This design was run with a modified .lib file in place of the original IHP SG13G2 PDK's. Gate delays, capacitances and power were changed (see the excerpt below), so these are not the results of the original IHP SG13G2. The PDK's .lef, .gds and wire RC files are unchanged.

==> src/rtl/pipeline_pkg.sv <==
// Shared pipeline definitions: opcodes, control-bundle bit positions
// and register index width used by the ID, EX, MEM and WB stages.
package pipeline_pkg;

  localparam int REG_IDX_W = 5;

  localparam logic [5:0] OP_RTYPE = 6'b000000;
  localparam logic [5:0] OP_LW    = 6'b100011;
  localparam logic [5:0] OP_SW    = 6'b101011;
  localparam logic [5:0] OP_BEQ   = 6'b000100;

  localparam int WB_W = 2;
  localparam int M_W  = 3;
  localparam int EX_W = 4;

  // wb = {RegWrite, MemToReg}
  localparam int WB_REG_WRITE  = 1;
  localparam int WB_MEM_TO_REG = 0;

  // m = {Branch, MemRead, MemWrite}
  localparam int M_BRANCH    = 2;
  localparam int M_MEM_READ  = 1;
  localparam int M_MEM_WRITE = 0;

  // ex = {RegDst, ALUOp[1:0], ALUSrc}
  localparam int EX_REG_DST   = 3;
  localparam int EX_ALU_OP_HI = 2;
  localparam int EX_ALU_OP_LO = 1;
  localparam int EX_ALU_SRC   = 0;

endpackage

==> src/rtl/reg_file.sv <==
// 2-read/1-write register file with $0 hardwired to zero and
// write-through bypass so WB data is visible to ID in the same cycle.
module reg_file
  import pipeline_pkg::*;
#(
  parameter int NUM_REGS = 32,
  parameter int DATA_W   = 32
) (
  input  logic                 clk,
  input  logic                 rst,
  input  logic                 i_we,
  input  logic [REG_IDX_W-1:0] i_waddr,
  input  logic [DATA_W-1:0]    i_wdata,
  input  logic [REG_IDX_W-1:0] i_raddr1,
  input  logic [REG_IDX_W-1:0] i_raddr2,
  output logic [DATA_W-1:0]    o_rdata1,
  output logic [DATA_W-1:0]    o_rdata2
);

  logic [DATA_W-1:0] r_regs [NUM_REGS];
  logic              w_wr;

  assign w_wr = i_we && (i_waddr != '0);

  always_ff @(posedge clk or posedge rst) begin
    if (rst) begin
      for (int i = 0; i < NUM_REGS; i++)
        r_regs[i] <= '0;
    end else if (w_wr) begin
      r_regs[i_waddr] <= i_wdata;
    end
  end

  always_comb begin
    o_rdata1 = r_regs[i_raddr1];
    if (i_raddr1 == '0)
      o_rdata1 = '0;
    else if (w_wr && (i_waddr == i_raddr1))
      o_rdata1 = i_wdata;
  end

  always_comb begin
    o_rdata2 = r_regs[i_raddr2];
    if (i_raddr2 == '0)
      o_rdata2 = '0;
    else if (w_wr && (i_waddr == i_raddr2))
      o_rdata2 = i_wdata;
  end

endmodule

==> src/rtl/decode_id.sv <==
// ID stage: register read, main control decode, sign extension
// and the ID/EX pipeline latch.
module decode_id
  import pipeline_pkg::*;
#(
  parameter int NUM_REGS = 32,
  parameter int DATA_W   = 32
) (
  input  logic                 clk,
  input  logic                 rst,
  input  logic [31:0]          if_id_instr,
  input  logic [31:0]          if_id_npc,
  input  logic                 wb_reg_write,
  input  logic [REG_IDX_W-1:0] wb_write_reg,
  input  logic [DATA_W-1:0]    wb_write_data,
  input  logic                 flush,
  output logic [WB_W-1:0]      id_ex_wb,
  output logic [M_W-1:0]       id_ex_m,
  output logic [EX_W-1:0]      id_ex_ex,
  output logic [31:0]          id_ex_npc,
  output logic [DATA_W-1:0]    id_ex_rdata1,
  output logic [DATA_W-1:0]    id_ex_rdata2,
  output logic [DATA_W-1:0]    id_ex_sign_ext,
  output logic [REG_IDX_W-1:0] id_ex_rt,
  output logic [REG_IDX_W-1:0] id_ex_rd
);

  logic [5:0]           w_opcode;
  logic [REG_IDX_W-1:0] w_rs;
  logic [REG_IDX_W-1:0] w_rt;
  logic [REG_IDX_W-1:0] w_rd;
  logic [DATA_W-1:0]    w_rdata1;
  logic [DATA_W-1:0]    w_rdata2;
  logic [DATA_W-1:0]    w_sext;
  logic [WB_W-1:0]      w_wb;
  logic [M_W-1:0]       w_m;
  logic [EX_W-1:0]      w_ex;

  assign w_opcode = if_id_instr[31:26];
  assign w_rs     = if_id_instr[25:21];
  assign w_rt     = if_id_instr[20:16];
  assign w_rd     = if_id_instr[15:11];
  assign w_sext   = {{(DATA_W-16){if_id_instr[15]}},
                     if_id_instr[15:0]};

  reg_file #(
    .NUM_REGS (NUM_REGS),
    .DATA_W   (DATA_W)
  ) u_reg_file (
    .clk      (clk),
    .rst      (rst),
    .i_we     (wb_reg_write),
    .i_waddr  (wb_write_reg),
    .i_wdata  (wb_write_data),
    .i_raddr1 (w_rs),
    .i_raddr2 (w_rt),
    .o_rdata1 (w_rdata1),
    .o_rdata2 (w_rdata2)
  );

  always_comb begin
    w_wb = '0;
    w_m  = '0;
    w_ex = '0;
    unique case (w_opcode)
      OP_RTYPE: begin
        w_wb[WB_REG_WRITE] = 1'b1;
        w_ex[EX_REG_DST]   = 1'b1;
        w_ex[EX_ALU_OP_HI] = 1'b1;
      end
      OP_LW: begin
        w_wb[WB_REG_WRITE]  = 1'b1;
        w_wb[WB_MEM_TO_REG] = 1'b1;
        w_m[M_MEM_READ]     = 1'b1;
        w_ex[EX_ALU_SRC]    = 1'b1;
      end
      OP_SW: begin
        w_m[M_MEM_WRITE] = 1'b1;
        w_ex[EX_ALU_SRC] = 1'b1;
      end
      OP_BEQ: begin
        w_m[M_BRANCH]      = 1'b1;
        w_ex[EX_ALU_OP_LO] = 1'b1;
      end
      default: ;
    endcase
  end

  // flush only bubbles the control bundles; data still flows
  always_ff @(posedge clk or posedge rst) begin
    if (rst) begin
      id_ex_wb       <= '0;
      id_ex_m        <= '0;
      id_ex_ex       <= '0;
      id_ex_npc      <= '0;
      id_ex_rdata1   <= '0;
      id_ex_rdata2   <= '0;
      id_ex_sign_ext <= '0;
      id_ex_rt       <= '0;
      id_ex_rd       <= '0;
    end else begin
      id_ex_wb       <= flush ? '0 : w_wb;
      id_ex_m        <= flush ? '0 : w_m;
      id_ex_ex       <= flush ? '0 : w_ex;
      id_ex_npc      <= if_id_npc;
      id_ex_rdata1   <= w_rdata1;
      id_ex_rdata2   <= w_rdata2;
      id_ex_sign_ext <= w_sext;
      id_ex_rt       <= w_rt;
      id_ex_rd       <= w_rd;
    end
  end

endmodule

==> config.mk <==
export PLATFORM = ihp-sg13g2
export DESIGN_NAME = decode_id
export DESIGN_NICKNAME = d
export VERILOG_FILES = /design/src/rtl/pipeline_pkg.sv /design/src/rtl/reg_file.sv /design/src/rtl/decode_id.sv
export SDC_FILE = /design/constraint.sdc
export NUM_CORES = 2
export LEC_CHECK = 0
export BUFFER_PORTS_ARGS = -buffer_cell sg13g2_buf_2
export CAP_MARGIN = 20
export CELL_PAD_IN_SITES_DETAIL_PLACEMENT = 1
export CELL_PAD_IN_SITES_GLOBAL_PLACEMENT = 2
export CORE_MARGIN = 20
export CORE_UTILIZATION = 50
export DETAILED_ROUTE_END_ITERATION = 8
export LIB_FILES = /design/modified/sg13g2_stdcell_typ_1p20V_25C.lib
export PLACE_DENSITY_LB_ADDON = 0.1
export SETUP_SLACK_MARGIN = 0.15
export SKIP_LAST_GASP = 1
export SYNTH_ARGS = -nofsm -noshare
export SYNTH_HDL_FRONTEND = slang
export SYNTH_SLANG_ARGS = --single-unit
==> constraint.sdc <==
create_clock -name clk -period 87.8 [get_ports clk]
set_input_delay 4.39 -clock clk [delete_from_list [all_inputs] [get_ports clk]]
set_output_delay 4.39 -clock clk [all_outputs]
set_load 0.03 [all_outputs]
==> ihp-sg13g2_excerpts/config.mk <==
# From ihp-sg13g2/config.mk (excerpt)
# The design's config.mk overrides what is set with ?=.
export DONT_USE_CELLS += \
sg13g2_lgcp_1 \
sg13g2_sighold \
sg13g2_slgcp_1 \
sg13g2_dfrbp_2
export MIN_ROUTING_LAYER    ?= Metal2
export MAX_ROUTING_LAYER    ?= Metal5
==> ihp-sg13g2_excerpts/tech.lef <==
# From ihp-sg13g2/lef/sg13g2_tech.lef (excerpt)
LAYER Metal2
  TYPE ROUTING ;
  DIRECTION VERTICAL ;
  PITCH 0.48 ;
  WIDTH 0.20 ;
END Metal2
LAYER Metal3
  TYPE ROUTING ;
  DIRECTION HORIZONTAL ;
  PITCH 0.42 ;
  WIDTH 0.20 ;
END Metal3
LAYER Metal4
  TYPE ROUTING ;
  DIRECTION VERTICAL ;
  PITCH 0.48 ;
  WIDTH 0.20 ;
END Metal4
LAYER Metal5
  TYPE ROUTING ;
  DIRECTION HORIZONTAL ;
  PITCH 0.42 ;
  WIDTH 0.20 ;
END Metal5
# From ihp-sg13g2/lef/sg13g2_stdcell.lef (excerpt)
SITE CoreSite
  CLASS CORE ;
  SIZE 0.48 BY 3.78 ;
END CoreSite
==> ihp-sg13g2_excerpts/setRC.tcl <==
# From ihp-sg13g2/setRC.tcl (excerpt)
# kohm/um and pF/um, for estimates until the routed wires are extracted.
set_layer_rc -layer Metal2 -resistance 2.53519E-03 -capacitance 1.69121E-04
set_layer_rc -layer Metal3 -resistance 1.54329E-03 -capacitance 1.82832E-04
set_layer_rc -layer Metal4 -resistance 6.31424E-04 -capacitance 1.66454E-04
set_layer_rc -layer Metal5 -resistance 6.84051E-04 -capacitance 8.57431E-05
set_wire_rc -signal -resistance 2.07259E-03 -capacitance 1.73072E-04
set_wire_rc -clock -resistance 2.48603E-03 -capacitance 1.44812E-04
==> ihp-sg13g2_excerpts/modified/cells.lib <==
/* Modified .lib (not the original IHP SG13G2 values) */
/* An excerpt, not the whole library; the values are the modified ones that the flow read. It holds,
   for a selection of cell families, the type with the most total area after synthesis. Some cells
   of the worst setup path after layout are included. Some of that path's arcs have their delay
   table, with only the index points near the path's slews and loads. Where several tables fit an
   arc's edges, the slowest sets its delay; tables that set no delay on this path are left out. The
   other tables are samples, cut to their first index points. Everything else is left out. */
/* /design/modified/sg13g2_stdcell_typ_1p20V_25C.lib (modified) */
library (sg13g2_stdcell_typ_1p20V_25C) {
  delay_model : table_lookup;
  capacitive_load_unit (1,pf);
  leakage_power_unit : "1pW";
  time_unit : "1ns";
  voltage_unit : "1V";
  nom_voltage : 1.2;
  power_lut_template (POWER_7x7ds1) {
    variable_1 : input_transition_time;
    variable_2 : total_output_net_capacitance;
  }
  lu_table_template (TIMING_DELAY_7x7ds1) {
    variable_1 : input_net_transition;
    variable_2 : total_output_net_capacitance;
  }
  power_lut_template (passive_POWER_7x1ds1) {
    variable_1 : input_transition_time;
  }
  cell (sg13g2_a221oi_1) {
    area : 14.5152;
    cell_leakage_power : 123.128;
    pin (Y) {
      direction : "output";
      function : "!((A1*A2)+(B1*B2)+C1)";
      timing () {
        related_pin : "A1";
        timing_sense : negative_unate;
        timing_type : combinational;
        cell_rise (TIMING_DELAY_7x7ds1) {
          index_1 ("0.0186, 0.0966");
          index_2 ("0.001, 0.0234");
          values ( \
            "0.100383, 0.288909", \
            "0.127029, 0.317532" \
          );
        }
      }
    }
    pin (A1) {
      direction : "input";
      capacitance : 0.00350053;
    }
    pin (A2) {
      direction : "input";
      capacitance : 0.00354291;
    }
    pin (B1) {
      direction : "input";
      capacitance : 0.00345095;
    }
    pin (B2) {
      direction : "input";
      capacitance : 0.0035643;
    }
    pin (C1) {
      direction : "input";
      capacitance : 0.00336996;
    }
  }
  cell (sg13g2_and2_1) {
    area : 9.072;
    cell_leakage_power : 94.9509;
    pin (X) {
      direction : "output";
      function : "(A*B)";
      timing () {
        related_pin : "A";
        timing_sense : positive_unate;
        timing_type : combinational;
        cell_rise (TIMING_DELAY_7x7ds1) {
          index_1 ("0.0186, 0.0966");
          index_2 ("0.001, 0.0234, 0.039");
          values ( \
            "0.0941424, 0.191816, 0.253875", \
            "0.139852, 0.238908, 0.300858" \
          );
        }
      }
    }
    pin (A) {
      direction : "input";
      capacitance : 0.00233916;
    }
    pin (B) {
      direction : "input";
      capacitance : 0.00233323;
    }
  }
  cell (sg13g2_buf_1) {
    area : 7.2576;
    pin (X) {
      direction : "output";
      function : "A";
      timing () {
        related_pin : "A";
        timing_sense : positive_unate;
        timing_type : combinational;
        cell_rise (TIMING_DELAY_7x7ds1) {
          index_1 ("0.0966, 0.174, 0.3294");
          index_2 ("0.039, 0.0648, 0.108, 0.18");
          values ( \
            "0.198661, 0.272631, 0.396575, 0.602731", \
            "0.220773, 0.294867, 0.418646, 0.625114", \
            "0.253572, 0.327331, 0.450964, 0.657233" \
          );
        }
      }
    }
    pin (A) {
      direction : "input";
      capacitance : 0.00196915;
    }
  }
  cell (sg13g2_buf_8) {
    area : 23.5872;
    cell_leakage_power : 533.371;
    pin (X) {
      direction : "output";
      function : "A";
      internal_power () {
        related_pin : "A";
        rise_power (POWER_7x7ds1) {
          index_1 ("0.0186, 0.0966, 0.174");
          index_2 ("0.001, 0.1872, 0.312");
          values ( \
            "0.0667999, 0.0744397, 0.0748261", \
            "0.065484, 0.0707705, 0.0725984", \
            "0.0663063, 0.069664, 0.0700814" \
          );
        }
      }
    }
    pin (A) {
      direction : "input";
      capacitance : 0.00745223;
    }
  }
  cell (sg13g2_dfrbpq_1) {
    area : 48.9888;
    cell_leakage_power : 627.935;
    pin (Q) {
      direction : "output";
      function : "IQ";
      timing () {
        related_pin : "CLK";
        timing_sense : non_unate;
        timing_type : rising_edge;
        cell_rise (TIMING_DELAY_7x7ds1) {
          index_1 ("0.0186, 0.0966");
          index_2 ("0.001, 0.0234");
          values ( \
            "0.200079, 0.283592", \
            "0.24817, 0.332419" \
          );
        }
      }
    }
    pin (CLK) {
      direction : "input";
      capacitance : 0.00252041;
      internal_power () {
        rise_power (passive_POWER_7x1ds1) {
          index_1 ("0.0186, 0.0966");
          values ( \
            "0.0154655, 0.0149247" \
          );
        }
      }
    }
    pin (D) {
      direction : "input";
      capacitance : 0.00129185;
    }
    pin (RESET_B) {
      direction : "input";
      capacitance : 0.00462886;
    }
    ff (IQ,IQN) {
      clear : "RESET_B'";
      clocked_on : "CLK";
      next_state : "D";
    }
  }
  cell (sg13g2_inv_1) {
    area : 5.4432;
    cell_leakage_power : 65.5233;
    pin (Y) {
      direction : "output";
      function : "!(A)";
      timing () {
        related_pin : "A";
        timing_sense : negative_unate;
        timing_type : combinational;
        cell_rise (TIMING_DELAY_7x7ds1) {
          index_1 ("0.0186, 0.0966");
          index_2 ("0.001, 0.0234, 0.039");
          values ( \
            "0.0368108, 0.151965, 0.229365", \
            "0.0713018, 0.228008, 0.308492" \
          );
        }
      }
    }
    pin (A) {
      direction : "input";
      capacitance : 0.00329757;
    }
  }
  cell (sg13g2_mux2_1) {
    area : 18.144;
    cell_leakage_power : 147.803;
    pin (X) {
      direction : "output";
      function : "(!S*A0)+(S*A1)";
      timing () {
        related_pin : "A0";
        timing_sense : positive_unate;
        timing_type : combinational;
        cell_fall (TIMING_DELAY_7x7ds1) {
          index_1 ("0.0186, 0.0966");
          index_2 ("0.001, 0.0234");
          values ( \
            "0.137031, 0.241979", \
            "0.181584, 0.288069" \
          );
        }
      }
      internal_power () {
        related_pin : "S";
        rise_power (POWER_7x7ds1) {
          index_1 ("0.0186, 0.0966");
          index_2 ("0.001, 0.0234, 0.039");
          values ( \
            "0.0158843, 0.0165504, 0.0165985", \
            "0.0157245, 0.0163568, 0.016459" \
          );
        }
      }
    }
    pin (A0) {
      direction : "input";
      capacitance : 0.00258591;
    }
    pin (A1) {
      direction : "input";
      capacitance : 0.00268269;
    }
    pin (S) {
      direction : "input";
      capacitance : 0.00469679;
    }
  }
  cell (sg13g2_mux4_1) {
    area : 38.1024;
    pin (X) {
      direction : "output";
      function : "(A0*(!S0*!S1))+(A1*(S0*!S1))+(A2*(!S0*S1))+(A3*(S0*S1))";
      timing () {
        related_pin : "S0";
        timing_sense : negative_unate;
        timing_type : combinational;
        when : "(A2 * !A3 * S1)";
        cell_fall (TIMING_DELAY_7x7ds1) {
          index_1 ("0.0966, 0.174, 0.3294");
          index_2 ("0.001, 0.0234, 0.039");
          values ( \
            "0.330543, 0.444476, 0.501347", \
            "0.366156, 0.479964, 0.536217", \
            "0.418556, 0.532095, 0.588119" \
          );
        }
      }
    }
    pin (A0) {
      direction : "input";
      capacitance : 0.00258763;
    }
    pin (A1) {
      direction : "input";
      capacitance : 0.00256656;
    }
    pin (A2) {
      direction : "input";
      capacitance : 0.00258638;
    }
    pin (A3) {
      direction : "input";
      capacitance : 0.00264381;
    }
    pin (S0) {
      direction : "input";
      capacitance : 0.00767137;
    }
    pin (S1) {
      direction : "input";
      capacitance : 0.00466679;
    }
  }
  cell (sg13g2_nand2_1) {
    area : 7.2576;
    cell_leakage_power : 73.9335;
    pin (Y) {
      direction : "output";
      function : "!(A*B)";
      timing () {
        related_pin : "A";
        timing_sense : negative_unate;
        timing_type : combinational;
        cell_rise (TIMING_DELAY_7x7ds1) {
          index_1 ("0.0186, 0.0966");
          index_2 ("0.001, 0.0234");
          values ( \
            "0.0263529, 0.100758", \
            "0.0506985, 0.150235" \
          );
        }
      }
    }
    pin (A) {
      direction : "input";
      capacitance : 0.00360741;
    }
    pin (B) {
      direction : "input";
      capacitance : 0.00372265;
    }
  }
  cell (sg13g2_nor2_1) {
    area : 7.2576;
    cell_leakage_power : 49.7541;
    pin (Y) {
      direction : "output";
      function : "!(A+B)";
      timing () {
        related_pin : "A";
        timing_sense : negative_unate;
        timing_type : combinational;
        cell_rise (TIMING_DELAY_7x7ds1) {
          index_1 ("0.0186, 0.0966");
          index_2 ("0.001, 0.0234, 0.039");
          values ( \
            "0.0557907, 0.22998, 0.349386", \
            "0.0872621, 0.271373, 0.391181" \
          );
        }
      }
    }
    pin (A) {
      direction : "input";
      capacitance : 0.00310149;
    }
    pin (B) {
      direction : "input";
      capacitance : 0.00297744;
    }
  }
  cell (sg13g2_o21ai_1) {
    area : 9.072;
    cell_leakage_power : 81.0496;
    pin (Y) {
      direction : "output";
      function : "!((A1+A2)*B1)";
      timing () {
        related_pin : "A1";
        timing_sense : negative_unate;
        timing_type : combinational;
        cell_fall (TIMING_DELAY_7x7ds1) {
          index_1 ("0.174, 0.3294");
          index_2 ("0.001, 0.0234, 0.039");
          values ( \
            "0.143818, 0.330077, 0.438485", \
            "0.178352, 0.407278, 0.527922" \
          );
        }
      }
      timing () {
        related_pin : "A2";
        timing_sense : negative_unate;
        timing_type : combinational;
        cell_rise (TIMING_DELAY_7x7ds1) {
          index_1 ("0.0186, 0.0966, 0.174");
          index_2 ("0.001, 0.0234, 0.039");
          values ( \
            "0.0935741, 0.346182, 0.517978", \
            "0.140636, 0.403187, 0.575546", \
            "0.173667, 0.458872, 0.631931" \
          );
        }
      }
    }
    pin (A1) {
      direction : "input";
      capacitance : 0.00397843;
    }
    pin (A2) {
      direction : "input";
      capacitance : 0.00394191;
    }
    pin (B1) {
      direction : "input";
      capacitance : 0.00378736;
    }
  }
  cell (sg13g2_or2_1) {
    area : 9.072;
    cell_leakage_power : 66.6391;
    pin (X) {
      direction : "output";
      function : "(A+B)";
      timing () {
        related_pin : "A";
        timing_sense : positive_unate;
        timing_type : combinational;
        cell_rise (TIMING_DELAY_7x7ds1) {
          index_1 ("0.0186, 0.0966, 0.174");
          index_2 ("0.001, 0.0234");
          values ( \
            "0.0952597, 0.206756", \
            "0.158066, 0.270447", \
            "0.19857, 0.31242" \
          );
        }
      }
    }
    pin (A) {
      direction : "input";
      capacitance : 0.00303656;
    }
    pin (B) {
      direction : "input";
      capacitance : 0.00282546;
    }
  }
  cell (sg13g2_xor2_1) {
    area : 14.5152;
    cell_leakage_power : 234.718;
    pin (X) {
      direction : "output";
      function : "(A^B)";
      timing () {
        related_pin : "A";
        timing_sense : non_unate;
        timing_type : combinational;
        cell_rise (TIMING_DELAY_7x7ds1) {
          index_1 ("0.0186, 0.0966, 0.174");
          index_2 ("0.001, 0.0234");
          values ( \
            "0.096311, 0.312694", \
            "0.143237, 0.366978", \
            "0.171954, 0.412673" \
          );
        }
      }
    }
    pin (A) {
      direction : "input";
      capacitance : 0.00637725;
    }
    pin (B) {
      direction : "input";
      capacitance : 0.00570053;
    }
  }
}
(results with the modified .lib)
======== The excerpt's cells in the synthesized netlist ========
cells by type
  cell type         count  area of all instances (sq um)
  dfrbpq_1          1115   54622.5
  mux2_1            1060   19232.6
  mux4_1            419    15964.9
  buf_8             143    3373.0
  o21ai_1           237    2150.1
  nand2_1           288    2090.2
  nor2_1            168    1219.3
  a221oi_1          79     1146.7
  buf_1             144    1045.1
  inv_1             35     190.5
  and2_1            13     117.9
  xor2_1            6      87.1
  or2_1             6      54.4
  other types (25)  586    7553.7
  total             4299   108848.0

======== Worst setup path after layout, arc by arc ========
With extracted wires. A load is pins plus wire; the timer also models wire resistance, so a delay can differ from the table's value at that load.
launch
  kind .................................... in2reg
  arrival at the input port ............... 4.3900 ns
arcs
  cell type  arc      edges         wire delay to the input (ns)  input slew (ns)  load capacitance (pF)  arc delay (ns)  arrival at the output (ns)
  buf_2      A -> X   rise -> rise  0.0000                        0.0001           0.0669                 0.1478          4.5379
  buf_1      A -> X   rise -> rise  0.0010                        0.1468           0.0610                 0.2757          4.8146
  buf_1      A -> X   rise -> rise  0.0006                        0.2600           0.0525                 0.2767          5.0919
  buf_1      A -> X   rise -> rise  0.0014                        0.2254           0.0448                 0.2478          5.3411
  buf_1      A -> X   rise -> rise  0.0009                        0.1936           0.0607                 0.2862          5.6282
  buf_1      A -> X   rise -> rise  0.0019                        0.2589           0.0655                 0.3127          5.9428
  buf_1      A -> X   rise -> rise  0.0034                        0.2792           0.0694                 0.3289          6.2751
  buf_1      A -> X   rise -> rise  0.0023                        0.2953           0.0528                 0.2852          6.5625
  buf_1      A -> X   rise -> rise  0.0003                        0.2266           0.0635                 0.3011          6.8640
  buf_1      A -> X   rise -> rise  0.0018                        0.2705           0.0585                 0.2965          7.1623
  mux4_1     S0 -> X  rise -> fall  0.0008                        0.2502           0.0040                 0.4070          7.5701
  mux2_1     A0 -> X  fall -> fall  0.0000                        0.0672           0.0060                 0.1882          7.7584
  o21ai_1    A2 -> Y  fall -> rise  0.0001                        0.0608           0.0066                 0.1838          7.9422
  o21ai_1    A1 -> Y  rise -> fall  0.0000                        0.2211           0.0031                 0.1733          8.1156
at the end point
  data arrival time ....................... 8.1156 ns
  data required time ...................... 88.0438 ns
  path slack .............................. 79.9282 ns

(results with the modified .lib)
==> metrics.txt <==
wire length of the first global-routing pass=just over 400000 um; drt drc=0; ranking of synthesized cells by area=sg13g2_dfrbpq_1 50%, sg13g2_mux2_1 18%, sg13g2_mux4_1 15%, sg13g2_buf_8 3.1%, sg13g2_o21ai_1 2.0%; multi-input logic area=approximately 46000 um2; # Post-CTS Setup Buffers=0; largest net degree at the start of global routing=17; die boundary width=507 um; setup repair after global routing missed its margin=false; Filler cells=12000; cells traversed along the worst timing path=buf_2 > buf_1 > buf_1 > buf_1 > buf_1 > buf_1 > buf_1 > buf_1 > buf_1 > buf_1 > mux4_1 > mux2_1 > o21ai_1 > o21ai_1; vias in the first global route=~43000; Fin Clk Skew=approximately 0.013 ns; post-synth net total=between 4000 and 5000; final hold violations=0; via/cell ratio=7.99; fraction of post-synthesis cell area in the top cell type by area=0.502; antenna diode count=0; number of antenna violations at the first check in global routing=1; sequential fraction of the synthesis area=0.502; cell count of the worst reg-to-reg path=5; outcome=finished, violations left; Min-Delay Path Depth=2; Syn-to-layout area delta=7.96%; Top Ports=252; endpoint type of the worst setup path=flop; CTS Root Buffer Type=sg13g2_buf_16; number of buffers created by CTS=around 190; area leader, netlist=sg13g2_dfrbpq_1; number of cells produced by synthesis=about 4300; start-to-end type of the worst setup path=input pin to flop; data required time at the worst endpoint=around 88 ns; final core utilization=0.547; number of max-fanout violations in the final report=1; maximum vdd drop=between 0.3 and 0.4 mV; number of unique standard cell types used by synthesis=38; net total in the final layout=5108; ratio of final minimum period to clock period=0.0897; well tap count=0; core outline area=215000 um2; clock latency of the later-clocked register in the worst-skew pair=~0.43 ns; Worst EP arrival=~8.1 ns; Total Wirelength=between 200000 and 300000 um; crit-path max FO=8; number of standard-cell rows in the floorplan=122; CTS sink count=1115; overall die height=between 500 and 600 um; slowest cell on the critical path=sg13g2_mux4_1; total power density per cell area=roughly 19 nW/um2; Routed wire per std cell=a little under 60 um; Leak Pwr=4300 nW; Detail Route Antenna Nets=0; number of setup violations in the final report=0; final-layout worst hold slack=just over 0.4 ns; half-perimeter wire length after placement=219000 um; grt ovf=0; launch instance of the worst min-delay path=u_reg_file.r_regs[672]; buffers added on ports=251; GRT Resource Usage Total=0.143; Hold/Removal Path Class=flop to flop; CTS clk-pin slew, worst paths=0.03 ns; maximum cell stage delay along the critical path=about 0.41 ns; Longest Clk Path Bufs=4; count of TritonRoute iterations in the first routing pass=5; total die area=about 260000 um2; most used cell along the critical path=sg13g2_buf_1; Tightest Pin Transition=1.67 ns; flops & latches, synth=1115; max-slew violations=0; TritonCTS clock tree=built; Setup TNS=0 ns; Sequential Area=between 50000 and 60000 um2; Worst setup SP type=input pin; Critical Path Source=if_id_instr[16]; number of levels in the clock H-tree=5; number of hold buffers added after cts=0; last weighted congestion value of the routability-driven placer=roughly 0.51; launching point of the worst reg2reg path=u_reg_file.r_regs[801]; violated checks=fanout limit; count of vias placed by the detailed router=between 40000 and 50000; share of post-route cells with drive strength above 1=0.0935; post-synthesis cell area=~110000 um2; Syn Area/Cell=around 25 um2; yosys synthesis warning count=1; Initial Util=0.506; max-capacitance violation count=0; total power consumption of the routed design=roughly 2.2 mW; post-cts sizing count=0; Max-Slew Margin vs Limit=0.332; final critical path time including I/O delays and setup=between 7 and 8 ns; Fmax achieved=127 MHz; violation count after the first detailed-route iteration=roughly 2200
[cells in the mapped netlist, drive strengths merged]
cell type	instances
dfrbpq	1115
mux2	1060
buf	517
mux4	419
nand2	288
o21ai	237
nor2	170
nor3	84
a221oi	79
nand3	70
nor4	59
a21oi	38
a22oi	38
inv	37
nor2b	22
nand2b	17
and2	13
or2	6
xor2	6
nand3b	5
nand4	4
or3	4
xnor2	4
or4	3
a21o	2
and4	2
[kinds of logic after synthesis]
family,Yosys count,share of synthesized area
AOI/OAI and AO/OA,394,0.0375
xor gates and xnor gates,10,0.00133
buffers and inverters,554,0.0791
DFF,1115,0.502
muxes,1479,0.323
and+or+nand+nor,747,0.0569
[cell usage in the layout, fill, tap and decap left out, types with 5 or more instances in the layout]
cell type,n
sg13g2_mux2_1,1060
sg13g2_buf_16,201
sg13g2_a221oi_1,79
sg13g2_nand3b_1,5
sg13g2_nor3_1,80
sg13g2_mux4_1,419
sg13g2_dfrbpq_1,1115
sg13g2_or2_1,6
sg13g2_inv_1,35
sg13g2_nor4_1,58
sg13g2_buf_1,779
sg13g2_a21oi_1,37
sg13g2_nand2_1,288
sg13g2_nand2b_1,15
sg13g2_nand3_1,70
sg13g2_o21ai_1,237
sg13g2_buf_2,251
sg13g2_nor2b_1,18
sg13g2_nor2_1,168
sg13g2_xor2_1,6
sg13g2_and2_1,13
sg13g2_a22oi_1,38
[critical path: cells and delay by family]
family	cells	cell delay (ns)
buffers and inverters	10	2.78
multiplexers	2	0.60
AO/OA/AOI/OAI	2	0.35
[report_power, final]
part | internal (mW) | switching [mW]
logic | 0.176 | 0.0774
clock network | 0.602 | 0.154
registers | 1.13 | 0.0473
total | 1.91 | 0.279
[sequential cells by signal, indices dropped and copies added (netlist names), 3 cells and up]
name and count:
u_reg_file.r_regs 992, id_ex_npc 32, id_ex_rdata1 32, id_ex_rdata2 32, id_ex_sign_ext 11, id_ex_rd 5, id_ex_rt 5, id_ex_ex 3
[routing by layer]
layer | wire, um | share of wire | track usage | up-vias
Metal1 | - | - | - | 18700
Metal5 | 293 | 0.0010 | 0.000327 | -
Metal2 | 141000 | 0.48 | 0.319 | 20400
Metal4 | 8450 | 0.029 | 0.00468 | 11
Metal3 | 143000 | 0.49 | 0.254 | 920
[path summary, 6_finish.rpt]
path | end | slack, ns
worst min-delay path | u_reg_file.r_regs[672] | 0.40
min in group asynchronous | u_reg_file.r_regs[219] | 4.63
worst max-delay path | id_ex_rdata2[18] | 79.93
worst min register to register | u_reg_file.r_regs[672] | 0.40
max in group asynchronous | id_ex_rd[2] | 80.73
worst max register to register | id_ex_rdata2[1] | 85.82
[through the flow]
stage	cell area, um2	cells	setup WS [ns]
detailed placement	108000	4812	79.56
floorplan	109000	4299	51.43
global route	118000	5014	79.82
CTS	118000	5014	80.10
finish	118000	5014	79.93
global placement	108000	4812	79.60
[layout make-up]
class,count,share of cell area
repair buffers,1030,0.0675
inverters,37,0.00178
multi-input cells,2630,0.388
clock inverters,1,0.0000926
clock buffers,201,0.0776
flip-flops and latches,1115,0.465
(Power assumes the default switching activity.)
